==> config.mk <==
export PLATFORM = ihp-sg13g2
export DESIGN_NAME = minitb_ahb_arbiter_flat
export DESIGN_NICKNAME = d
export VERILOG_FILES = /design/src/rtl/minitb_ahb_pkg.sv /design/src/rtl/minitb_ahb_arbiter_if.sv /design/src/rtl/minitb_rr_picker.sv /design/src/rtl/minitb_ahb_arbiter.sv /design/src/flat_wrapper.sv
export SDC_FILE = /design/constraint.sdc
export NUM_CORES = 1
export LEC_CHECK = 0
export BUFFER_PORTS_ARGS = -buffer_cell sg13g2_buf_2
export CAP_MARGIN = 0
export CORE_UTILIZATION = 40
export DETAILED_ROUTE_END_ITERATION = 8
export PLACE_DENSITY = 0.63
export SYNTH_ARGS = -nofsm -noshare
export SYNTH_HDL_FRONTEND = slang
export SYNTH_SLANG_ARGS = --single-unit
==> constraint.sdc <==
create_clock -name hclk -period 1.3 [get_ports hclk]
set_clock_uncertainty 0.2 [all_clocks]
set_input_delay 0.065 -clock hclk [delete_from_list [all_inputs] [get_ports hclk]]
set_output_delay 0.065 -clock hclk [all_outputs]
set_load 0.02 [all_outputs]
==> src/rtl/minitb_ahb_pkg.sv <==
// ----------------------------------------------------------------------------
// minitb_ahb_pkg
//   Shared AHB definitions used by the arbiter slice:
//     - htrans_t    : address-phase transfer type encodings
//     - ST_* / arb_state_t : arbiter FSM state constants and their enum
//     - idx_width() : width of an index into an n-entry vector (at least 1)
// ----------------------------------------------------------------------------
package minitb_ahb_pkg;

    typedef enum logic [1:0] {
        HTRANS_IDLE   = 2'b00,
        HTRANS_BUSY   = 2'b01,
        HTRANS_NONSEQ = 2'b10,
        HTRANS_SEQ    = 2'b11
    } htrans_t;

    // Raw state codes, kept for code that compares against plain vectors.
    localparam logic [1:0] ST_PARK = 2'd0;
    localparam logic [1:0] ST_OWN  = 2'd1;
    localparam logic [1:0] ST_LOCK = 2'd2;

    typedef enum logic [1:0] {
        ARB_PARK = ST_PARK,  // default master parked, nobody requesting
        ARB_OWN  = ST_OWN,   // a requester owns the bus
        ARB_LOCK = ST_LOCK   // grantee is holding hlock
    } arb_state_t;

    function automatic int idx_width(input int n);
        return (n > 1) ? $clog2(n) : 1;
    endfunction

endpackage

==> src/rtl/minitb_ahb_arbiter_if.sv <==
// ----------------------------------------------------------------------------
// minitb_ahb_arbiter_if
//   Arbitration signals between the AHB requesters and the arbiter.
//     hbusreq   [NUM_MASTERS] per-master bus request
//     hlock     [NUM_MASTERS] per-master locked-transfer request
//     hready                  shared transfer-done / arbitration opportunity
//     htrans    [2]           address-phase transfer type of current owner
//     hgrant    [NUM_MASTERS] one-hot grant
//     hmaster                 index of the address-phase owner
//     hmastlock               current address phase is locked
//   Modports: slave  = arbiter side, master = requester side.
// ----------------------------------------------------------------------------
interface minitb_ahb_arbiter_if #(
    parameter int NUM_MASTERS = 4
);
    import minitb_ahb_pkg::*;

    localparam int MW = idx_width(NUM_MASTERS);

    logic [NUM_MASTERS-1:0] hbusreq;
    logic [NUM_MASTERS-1:0] hlock;
    logic                   hready;
    htrans_t                htrans;
    logic [NUM_MASTERS-1:0] hgrant;
    logic [MW-1:0]          hmaster;
    logic                   hmastlock;

    modport slave (
        input  hbusreq, hlock, hready, htrans,
        output hgrant, hmaster, hmastlock
    );

    modport master (
        output hbusreq, hlock, hready, htrans,
        input  hgrant, hmaster, hmastlock
    );

endinterface

==> src/rtl/minitb_rr_picker.sv <==
// ----------------------------------------------------------------------------
// minitb_rr_picker
//   Combinational round-robin winner selection.
//     req   [N]  request vector
//     ptr        index of the last grantee; search starts at ptr+1 (mod N)
//     win   [N]  one-hot winner (all zero when nobody requests)
//     valid      at least one request was found
// ----------------------------------------------------------------------------
module minitb_rr_picker
    import minitb_ahb_pkg::*;
#(
    parameter int N = 4
) (
    input  logic [N-1:0]            req,
    input  logic [idx_width(N)-1:0] ptr,
    output logic [N-1:0]            win,
    output logic                    valid
);

    // Distance of a requester from the search start; the closest wins.
    int best;
    int best_d;

    // NOTE: every variable written here gets a default first, otherwise
    // paths that skip an assignment would infer a latch.
    always_comb begin
        best   = 0;
        best_d = N;
        valid  = 1'b0;
        win    = '0;
        for (int j = 0; j < N; j++) begin
            if (req[j] && (((j - int'(ptr) - 1 + 2 * N) % N) < best_d)) begin
                best_d = (j - int'(ptr) - 1 + 2 * N) % N;
                best   = j;
                valid  = 1'b1;
            end
        end
        for (int j = 0; j < N; j++) begin
            win[j] = valid && (best == j);
        end
    end

endmodule

==> src/rtl/minitb_ahb_arbiter.sv <==
// ----------------------------------------------------------------------------
// minitb_ahb_arbiter
//   Round-robin AHB bus arbiter with tenure limit, parking and optional lock.
//     hclk    clock, all logic on the rising edge
//     hreset  synchronous active-high reset
//     bus     minitb_ahb_arbiter_if.slave: hbusreq, hlock, hready, htrans in;
//             hgrant (one-hot, registered), hmaster, hmastlock out
//   Parameters: NUM_MASTERS (2..16), DEFAULT_MASTER (parked master),
//               MAX_TENURE (2..256 hready-qualified cycles per grant).
//   Build option: define MINITB_AHB_ARB_LOCK_EN to honour hlock (LOCK state,
//   hmastlock). Without it hlock is ignored and hmastlock is tied low.
// ----------------------------------------------------------------------------
module minitb_ahb_arbiter
    import minitb_ahb_pkg::*;
#(
    parameter int NUM_MASTERS    = 4,
    parameter int DEFAULT_MASTER = 0,
    parameter int MAX_TENURE     = 16
) (
    input logic                  hclk,
    input logic                  hreset,
    minitb_ahb_arbiter_if.slave  bus
);

    localparam int W  = idx_width(NUM_MASTERS);
    localparam int TW = idx_width(MAX_TENURE);

    localparam logic [TW-1:0]          TEN_LAST = TW'(MAX_TENURE - 1);
    localparam logic [W-1:0]           DEF_IDX  = W'(DEFAULT_MASTER);
    localparam logic [NUM_MASTERS-1:0] DEF_OH   = NUM_MASTERS'(1) << DEFAULT_MASTER;

    arb_state_t             state_q;
    logic [NUM_MASTERS-1:0] grant_q;
    // Index of the current grantee; doubles as the round-robin pointer.
    logic [W-1:0]           grant_idx_q;
    logic [W-1:0]           hmaster_q;
    logic                   hmastlock_q;
    logic [TW-1:0]          tenure_q;

    logic [NUM_MASTERS-1:0] win_oh;
    logic                   win_valid;
    logic [W-1:0]           win_idx;
    logic [TW-1:0]          tenure_inc;
    logic                   grantee_req;
    logic                   grantee_lock;
    logic                   lock_hold;
    logic                   tenure_hold;
    logic                   held;
    logic                   lock_enter;

`ifdef MINITB_AHB_ARB_LOCK_EN
    assign grantee_lock = bus.hlock[grant_idx_q];
`else
    logic unused_hlock;
    assign unused_hlock = ^bus.hlock;
    assign grantee_lock = 1'b0;
`endif

    minitb_rr_picker #(.N(NUM_MASTERS)) u_picker (
        .req   (bus.hbusreq),
        .ptr   (grant_idx_q),
        .win   (win_oh),
        .valid (win_valid)
    );

    always_comb begin
        win_idx = '0;
        for (int i = 0; i < NUM_MASTERS; i++) begin
            if (win_oh[i]) win_idx = W'(i);
        end
    end

    assign tenure_inc  = (tenure_q == TEN_LAST) ? tenure_q : tenure_q + TW'(1);
    assign grantee_req = bus.hbusreq[grant_idx_q];

    // A parked grant is not a tenure, so a new request is served at once.
    assign lock_hold   = (state_q == ARB_LOCK) && grantee_lock;
    assign tenure_hold = (state_q != ARB_PARK) && grantee_req && (tenure_q < TEN_LAST);
    assign held        = lock_hold || tenure_hold || (bus.htrans == HTRANS_BUSY);
    assign lock_enter  = !held && grantee_lock;

    // NOTE: sequential state uses non-blocking assignments so every flop
    // samples the pre-edge values regardless of statement order.
    always_ff @(posedge hclk) begin
        if (hreset) begin
            state_q     <= ARB_PARK;
            grant_q     <= DEF_OH;
            grant_idx_q <= DEF_IDX;
            hmaster_q   <= DEF_IDX;
            hmastlock_q <= 1'b0;
            tenure_q    <= '0;
        end else if (bus.hready) begin
            // Address phase follows the grant by one hready edge.
            hmaster_q   <= grant_idx_q;
            hmastlock_q <= grantee_lock;

            if (held) begin
                tenure_q <= tenure_inc;
                if (state_q == ARB_LOCK && !lock_hold) state_q <= ARB_OWN;
            end else if (lock_enter) begin
                state_q  <= ARB_LOCK;
                tenure_q <= tenure_inc;
            end else if (win_valid) begin
                // Fresh tenure even when the sole requester wins again.
                state_q     <= ARB_OWN;
                grant_q     <= win_oh;
                grant_idx_q <= win_idx;
                tenure_q    <= '0;
            end else begin
                state_q     <= ARB_PARK;
                grant_q     <= DEF_OH;
                grant_idx_q <= DEF_IDX;
                tenure_q    <= (grant_idx_q == DEF_IDX) ? tenure_inc : '0;
            end
        end
    end

    assign bus.hgrant    = grant_q;
    assign bus.hmaster   = hmaster_q;
    assign bus.hmastlock = hmastlock_q;

endmodule

==> src/flat_wrapper.sv <==
// flat-port wrapper written by rule: the top's interface ports become plain ports
module minitb_ahb_arbiter_flat import minitb_ahb_pkg::*;
#(
    parameter int NUM_MASTERS    = 4,
    parameter int DEFAULT_MASTER = 0,
    parameter int MAX_TENURE     = 16
)
  (hclk, hreset, bus_hbusreq, bus_hlock, bus_hready, bus_htrans, bus_hgrant, bus_hmaster, bus_hmastlock);
  minitb_ahb_arbiter_if #(.NUM_MASTERS(NUM_MASTERS)) bus_i ();
  input logic hclk;
  input logic hreset;
  input wire logic [$bits(bus_i.hbusreq)-1:0] bus_hbusreq;
  input wire logic [$bits(bus_i.hlock)-1:0] bus_hlock;
  input wire logic [$bits(bus_i.hready)-1:0] bus_hready;
  input wire logic [$bits(bus_i.htrans)-1:0] bus_htrans;
  output wire logic [$bits(bus_i.hgrant)-1:0] bus_hgrant;
  output wire logic [$bits(bus_i.hmaster)-1:0] bus_hmaster;
  output wire logic [$bits(bus_i.hmastlock)-1:0] bus_hmastlock;
  assign bus_i.hbusreq = bus_hbusreq;
  assign bus_i.hlock = bus_hlock;
  assign bus_i.hready = bus_hready;
  assign bus_i.htrans = bus_htrans;
  assign bus_hgrant = bus_i.hgrant;
  assign bus_hmaster = bus_i.hmaster;
  assign bus_hmastlock = bus_i.hmastlock;
  minitb_ahb_arbiter #(.NUM_MASTERS(NUM_MASTERS), .DEFAULT_MASTER(DEFAULT_MASTER), .MAX_TENURE(MAX_TENURE)) u_core (.hclk(hclk), .hreset(hreset), .bus(bus_i));
endmodule
==> impl_metrics.ini, run 1 <==
[run_status]
status = finished clean

[floorplanning]
die_w_um = 98.68
core_mm2 = 0.003832
pin_count = 20
dieArea_mm2 = 0.009738
taps = 0
die_h_um = 98.68
initial_utilization_pct = 42.33
rows = 16

[final_layout]
fin_util_pct = 51.09
final_cells = 151
final_common_cell = buf_2
layout.nets = 165
n_antenna_cell = 0
layout_common_cells = buf_2, dfrbpq_1, tiehi
drive_gt1_share_pct = 14.57
syn_to_final_growth_pct = 20.69

[routing]
metal4_length_um = 84
ant_nets = 0
wl_per_cell_um = 20.06
wl_metal2_um = 1696
via_per_inst = 5.576
first_iter_violations = 130
wl_metal3_um = 1248
firstDrtPassIters = 4
finalWirelength_um = 3029
drc = 0
num_vias = 842

[yosys]
yosys-top-cells-area = dfrbpq_1, o21ai_1, a21oi_1
yosysWarnings = 1
synth_flop_cell = dfrbpq_1
synth_cell_types = 30
syn_inst = 112
synth_area_mm2 = 0.001622
avgSynthCellArea_um2 = 14.48
synth_top_cell_by_area = dfrbpq_1
ys_seq_elements = 13
seq_area_frac_synth_pct = 39.26
synth_top_area_share_pct = 39.26

[clock_network]
clk_path_buf_depth = 2
clk_latency_ns = 0.18
cts_root_buffer = buf_2
cts_buffers = 3
cts_tree = done
htree_levels = 1
clkTransAtPathRegs_ns = 0.08
clock-sinks = 13

[placement]
hpwl_um = 2326
place_inst = 141
gp_congestion = 0.4670
place.port_buffers = 14

[sta]
hold_ws_ns = 0.04294
drv_fanout = 0
setup_tns_ns = 0
worst_pin_slew_ns = 0.1641
maxSlewViolCount = 0
fin_crit_ns = 1.237
finalSetupViolCount = 0
max_freq_mhz = 808.3
rsz0062_at_grt = false
slew_headroom_pct = 93.45
hold_viol = 0
fin_crit_sh_pct = 95.16

[setup_path]
r2r_setup_slack_ns = 0.06
path_class = input port to flop
cp-start-kind = input port
critPathMaxFanout = 2
reg2reg_to = u_core.grant_idx_q[1]$_SDFFE_PP0P_
r2r_cells = 4
crit_path_end_kind = flop
reg2reg_from = u_core.grant_idx_q[1]$_SDFFE_PP0P_
crit_start = bus_htrans[0]
arrival_ns = 1.09
cp.required_ns = 1.16

[grt]
grt_max_degree = 9
grt_pass1_vias = 876
grt.total_usage_pct = 4.743
antenna_found_initial = 0
gr-total-overflow = 0
grt_pass1_wl_um = 4982

[worst_hold_path]
holdPathEnd = u_core.grant_idx_q[0]$_SDFFE_PP0P_
hold_start = bus_hbusreq[3]
worst_hold_path_type = input port to flop
hold_depth = 5

[pwr]
power.leakage_nw = 121.7
peakVddDrop_mv = 2.058
power_density_mw_per_mm2 = 435.0

[flow_run]
maxCapViolCount = 0
-- cell families after synthesis --
logic type             Yosys count  synth area share, %
AO/OA/AOI/OAI                   25                15.32
buffers and inverters           15                8.054
flip-flops                      13                39.26
multiplexers                     5                6.823
other                            2               0.8949
AND/OR/NAND/NOR                 52                29.64
-- power breakdown --
| part | internal, mW | switching [mW] | total (mW) |
|---|---|---|---|
| clock | 0.0489 | 0.0862 | 0.135 |
| combinational | 0.0710 | 0.0770 | 0.148 |
| sequential | 0.559 | 0.00969 | 0.568 |
-- metrics by stage --
step,area [um2],setup WS (ns),power [mW]
final,1958,0.06289,0.8516
after global routing,1958,0.001271,0.8940
after CTS,1940,0.03386,0.8563
after detailed placement,1825,0.06598,0.7160
after global placement,1825,0.07886,0.7128
after floorplan,1709,0.06992,0.6805
-- what timing repair did --
action / in CTS / in global routing
hold buffers: 5 / 0
setup endpoints to repair: 0 / 9
hold endpoints to repair: 9 / 0
setup buffers: 0 / 1
gates resized for setup: 0 / 3
-- layout make-up --
type                            instances  area, um2
Clock inverter                          1      5.443
Tie cell                               14      101.6
Multi-Input combinational cell         82      847.3
Clock buffer                            3      27.22
Sequential cell                        13      636.9
Timing Repair Buffer                   32      306.6
Inverter                                6      32.66
Fill cell                             243       1874
-- routing by layer --
metal   share of wire (%)  global-route usage [%]  vias to the layer above
Metal5                  0                       0                        -
Metal4                2.8                  0.1540                        0
Metal3                 41                   6.662                       14
Metal2                 56                   12.99                      369
Metal1                  -                       -                      459
-- cells in the mapped netlist, drive strengths merged, types with 2 or more instances --
library cell / number
buf: 9
or4: 2
or2: 2
a221oi: 3
a21oi: 9
nand3: 4
nor2: 6
nand2b: 8
mux2: 4
inv: 6
nor3: 5
and2: 4
nor4: 2
dfrbpq: 13
nand2: 7
o21ai: 11
nor2b: 8
-- state kept, by name (all words and copies together), names as in the netlist --
name / cells
u_core.bus.hmaster: 2
u_core.state_q: 1
u_core.grant_idx_q: 2
u_core.bus.hgrant: 4
u_core.tenure_q: 4
-- worst max-delay path, stage by stage --
cell,delay (ns)
dlygate4sd3_1,0.36
buf_2,0.08
nand2b_1,0.06
dlygate4sd3_1,0.39
a21oi_1,0.07
nor3_1,0.08
-- how the worst max path moves through the flow --
stage                                    endpoint  slack, ns  depth (start not counted)
2_1_floorplan   u_core.bus.hgrant[0]$_SDFFE_PP1P_       0.07                          6
3_3_place_gp   u_core.grant_idx_q[0]$_SDFFE_PP0P_       0.08                          6
3_5_place_dp      u_core.tenure_q[2]$_SDFFE_PP0P_       0.07                          4
4_1_cts        u_core.grant_idx_q[0]$_SDFFE_PP0P_       0.03                          6
5_1_grt         u_core.bus.hgrant[3]$_SDFFE_PP0P_      0.001                          4
6_report           u_core.state_q[0]$_SDFFE_PP0P_       0.06                          6
No activity file was read; power rests on OpenSTA's default activity.
==> run 2, diff against run 1 <==
Settings changed: CORE_AREA from default to 18 18 81 84, CORE_UTILIZATION 40 to default, DIE_AREA from default to 0 0 99 102, PLACE_DENSITY 0.63 to 0.66.
Clock period 1.3 ns to 1.06 ns, I/O delays scaled along.
==> impl_metrics.ini, run 2 (synthesized netlist as in run 1, its figures left out) <==
[clock_network]
clock-sinks = 13
cts_root_buffer = buf_2
cts_buffers = 3
htree_levels = 1
clk_latency_ns = 0.18
cts_tree = done
clk_path_buf_depth = 2
clkTransAtPathRegs_ns = 0.08

[sta]
hold_viol = 0
fin_crit_sh_pct = 116.3
hold_ws_ns = 0.004159
fin_crit_ns = 1.233
rsz0062_at_grt = true
setup_tns_ns = -1.479
maxSlewViolCount = 0
fin_ws_ns = -0.1728
worst_pin_slew_ns = 0.1700
finalSetupViolCount = 10
max_freq_mhz = 811.1
drv_fanout = 0
slew_headroom_pct = 93.22

[floorplanning]
core_mm2 = 0.004010
dieArea_mm2 = 0.01010
taps = 0
die_w_um = 99
rows = 17
initial_utilization_pct = 40.45
die_h_um = 102
pin_count = 20

[setup_path]
reg2reg_to = u_core.tenure_q[2]$_SDFFE_PP0P_
r2r_setup_slack_ns = -0.17
cp-start-kind = flop
crit_path_end_kind = flop
cp.required_ns = 0.91
reg2reg_from = u_core.grant_idx_q[1]$_SDFFE_PP0P_
r2r_cells = 6
arrival_ns = 1.08
critPathMaxFanout = 5
path_class = flop to flop

[grt]
antenna_found_initial = 0
gr-total-overflow = 0
grt_max_degree = 9
grt_pass1_wl_um = 5364
grt.total_usage_pct = 4.746
grt_pass1_vias = 903

[routing]
finalWirelength_um = 3201
drc = 0
num_vias = 938
via_per_inst = 5.755
firstDrtPassIters = 4
first_iter_violations = 71
ant_nets = 0
wl_per_cell_um = 19.64

[placement]
pre_cts_ws_ns = -0.1434
gp_congestion = 0.4648
hpwl_um = 2519
place.port_buffers = 14

[pwr]
peakVddDrop_mv = 2.264
p_total_mw = 1.058
power_density_mw_per_mm2 = 510.2
power.leakage_nw = 128.4

[worst_hold_path]
hold_start = hreset
holdPathEnd = u_core.bus.hgrant[2]$_SDFFE_PP0P_
hold_depth = 5
worst_hold_path_type = input port to flop

[flow_run]
maxCapViolCount = 0

[final_layout]
n_antenna_cell = 0
final_common_cell = buf_1
layout.nets = 177
layout_common_cells = buf_1, buf_2, tiehi
fillCellCount = 247
drive_gt1_share_pct = 17.79
syn_to_final_growth_pct = 27.85

[run_status]
violations = setup timing
status = finished, violations left
## run 2: report_power, final
part           internal, mW  switching (mW)  total, mW
registers             0.687          0.0122      0.699
clock network        0.0598          0.0999      0.160
logic                0.0964           0.103      0.199
## run 2: what timing repair did
action | 4_1_cts | 5_1_grt
hold buffers | 3 | 0
resized for setup | 6 | 3
endpoints found under the hold margin | 6 | 0
pin swaps | 3 | 4
setup endpoints to repair | 10 | 10
setup buffers | 2 | 4
gates cloned | 0 | 0
## run 2: layout make-up
| cell class | instances | area, um2 | share of cell area [%] |
|---|---|---|---|
| clock buffers | 3 | 27.22 | 1.312 |
| clock inverters | 1 | 5.443 | 0.2625 |
| inverters | 6 | 32.66 | 1.575 |
| multi-input cells | 82 | 883.6 | 42.61 |
| flip-flops and latches | 13 | 638.7 | 30.80 |
| tie cells | 14 | 101.6 | 4.899 |
| repair buffers | 44 | 384.7 | 18.55 |
## run 2: through the flow
step	instances	util (%)	area (um2)
2_1_floorplan	124	-	1718
3_3_place_gp	151	47.47	1903
3_5_place_dp	151	47.47	1903
4_1_cts	159	50.72	2034
5_1_grt	163	51.72	2074
6_report	163	51.72	2074
## run 2: how the worst max path moves through the flow
stage / from / endpoint / cells after the start
after floorplan: u_core.grant_idx_q[1]$_SDFFE_PP0P_ / u_core.bus.hgrant[0]$_SDFFE_PP1P_ / 6
after global placement: u_core.grant_idx_q[1]$_SDFFE_PP0P_ / u_core.grant_idx_q[0]$_SDFFE_PP0P_ / 6
after detailed placement: u_core.grant_idx_q[1]$_SDFFE_PP0P_ / u_core.bus.hgrant[0]$_SDFFE_PP1P_ / 4
after CTS: u_core.grant_idx_q[1]$_SDFFE_PP0P_ / u_core.bus.hgrant[0]$_SDFFE_PP1P_ / 4
after global routing: u_core.grant_idx_q[1]$_SDFFE_PP0P_ / u_core.tenure_q[2]$_SDFFE_PP0P_ / 6
final: u_core.grant_idx_q[1]$_SDFFE_PP0P_ / u_core.tenure_q[2]$_SDFFE_PP0P_ / 6
## run 2: critical path, cell delays in order (launching register included)
cell	delay, ns
dfrbpq_2	0.22
mux4_1	0.21
and3_2	0.16
buf_2	0.09
nor3_2	0.04
buf_1	0.08
nor4_2	0.11
## run 2: per-layer routing
metal   up-vias  routed length, um  global-route usage (%)  part of all wire, %
Metal1      484                  -                       -                    -
Metal2      432               1820                   13.02                   57
Metal3       22               1279                   6.615                   40
Metal4        0                101                       0                  3.2
Metal5        -                  0                       0                    0
==> run 3, diff against run 2 <==
Settings changed: PLACE_DENSITY 0.66 to 0.63, TNS_END_PERCENT from default to 100.
Clock period 1.06 ns to 1.42 ns, I/O delays scaled along.
==> impl_metrics.ini, run 3 (synthesized netlist as in run 1, its figures left out) <==
[routing]
ant_nets = 0
wl_per_cell_um = 19.64
drc = 0
firstDrtPassIters = 4
finalWirelength_um = 2828
via_per_inst = 5.903
first_iter_violations = 79
num_vias = 850

[grt]
gr-total-overflow = 0
grt_pass1_vias = 837
grt.total_usage_pct = 4.318
antenna_found_initial = 0
grt_max_degree = 9
grt_pass1_wl_um = 4888

[clock_network]
cts_root_buffer = buf_2
cts_tree = done
clkTransAtPathRegs_ns = 0.08
cts_resized = 0
clk_path_buf_depth = 2
clk_latency_ns = 0.18
cts_buffers = 3
cts_setup_buffers = 0
htree_levels = 1
clock-sinks = 13

[setup_path]
r2r_setup_slack_ns = 0.12
path_class = flop to flop
cp.required_ns = 1.27
cp-start-kind = flop
reg2reg_to = u_core.tenure_q[2]$_SDFFE_PP0P_
max_stage_delay_ns = 0.25
crit_chain = mux4_1 > and3_2 > nor3_1 > nor4_1
r2r_cells = 4
reg2reg_from = u_core.grant_idx_q[1]$_SDFFE_PP0P_
crit_slowest_cell = nor3_1
crit_path_end_kind = flop
arrival_ns = 1.15
cp_num_buf_inv = 0
critPathMaxFanout = 6
crit_cells = 4
path_delay_family = simple AND/OR/NAND/NOR gates

[floorplanning]
dieArea_mm2 = 0.01010
taps = 0
initial_utilization_pct = 40.45
die_h_um = 102
die_w_um = 99
rows = 17
pin_count = 20
core_mm2 = 0.004010

[run_status]
status = finished clean

[sta]
maxSlewViolCount = 0
fin_crit_sh_pct = 91.43
finalSetupViolCount = 0
drv_fanout = 0
max_freq_mhz = 770.2
hold_ws_ns = 0.01458
rsz0062_at_grt = false
hold_viol = 0
slew_headroom_pct = 89.41
worst_pin_slew_ns = 0.2655
setup_tns_ns = 0
fin_ws_ns = 0.1217
fin_crit_ns = 1.298

[pwr]
p_total_mw = 0.7694
power.leakage_nw = 138.0
peakVddDrop_mv = 1.702
power_density_mw_per_mm2 = 409.3

[final_layout]
fin_util_pct = 46.88
design_area_mm2 = 0.001880
syn_to_final_growth_pct = 15.88
final_common_cell = buf_2
n_antenna_cell = 0
fillCellCount = 256
drive_gt1_share_pct = 13.89
final_cells = 144
layout.nets = 158
layout_common_cells = buf_2, dfrbpq_1, tiehi

[placement]
hpwl_um = 2217
pre_cts_ws_ns = 0.1727
place.port_buffers = 14
place_inst = 137
postPlaceCellArea_mm2 = 0.001798
gp_congestion = 0.4718

[flow_run]
maxCapViolCount = 0

[worst_hold_path]
worst_hold_path_type = input port to flop
hold_depth = 4
holdPathEnd = u_core.state_q[0]$_SDFFE_PP0P_
hold_start = bus_htrans[1]
run 3: cell types whose count changed in the layout (fill, tap and decap cells not counted), sizes merged:
cell / before / now
buf: 44 / 25
run 3: routing by layer:
metal	track usage (%)	routed length (um)
Metal2	10.91	1389
Metal3	6.763	1300
Metal4	0	138
Metal5	0	0
run 3: area by class of cell:
cell class                 count  area [um2]  share of cell area (%)
sequential                    13       636.9                   33.88
clock buffer                   3       27.22                   1.448
timing repair buffer          25       235.9                   12.55
tie                           14       101.6                   5.405
inverter                       6       32.66                   1.737
clock inverter                 1       5.443                  0.2896
multi-input combinational     82       840.1                   44.69
run 3: how the worst max path moves through the flow:
stage | endpoint | start | slack, ns
after floorplan | u_core.bus.hgrant[0]$_SDFFE_PP1P_ | u_core.grant_idx_q[1]$_SDFFE_PP0P_ | 0.19
after global placement | u_core.tenure_q[2]$_SDFFE_PP0P_ | u_core.tenure_q[1]$_SDFFE_PP0P_ | 0.18
after detailed placement | u_core.tenure_q[2]$_SDFFE_PP0P_ | u_core.grant_idx_q[1]$_SDFFE_PP0P_ | 0.17
after CTS | u_core.tenure_q[2]$_SDFFE_PP0P_ | u_core.grant_idx_q[1]$_SDFFE_PP0P_ | 0.15
after global routing | u_core.tenure_q[2]$_SDFFE_PP0P_ | u_core.tenure_q[1]$_SDFFE_PP0P_ | 0.03
final | u_core.tenure_q[2]$_SDFFE_PP0P_ | u_core.grant_idx_q[1]$_SDFFE_PP0P_ | 0.12
run 3: timing repair:
action	CTS	global route
setup endpoints to repair	0	0
hold buffers	3	0
endpoints found under the hold margin	7	0
run 3: worst register-to-register path: stages (launching register included):
cell and delay (ns):
dfrbpq_1 0.23, mux4_1 0.24, and3_2 0.14, nor3_1 0.25
nor4_1 0.12
run 3: where the power goes:
group	switching [mW]	internal [mW]
combinational	0.0662	0.0598
clock	0.0768	0.0447
sequential	0.0101	0.512
total	0.153	0.616
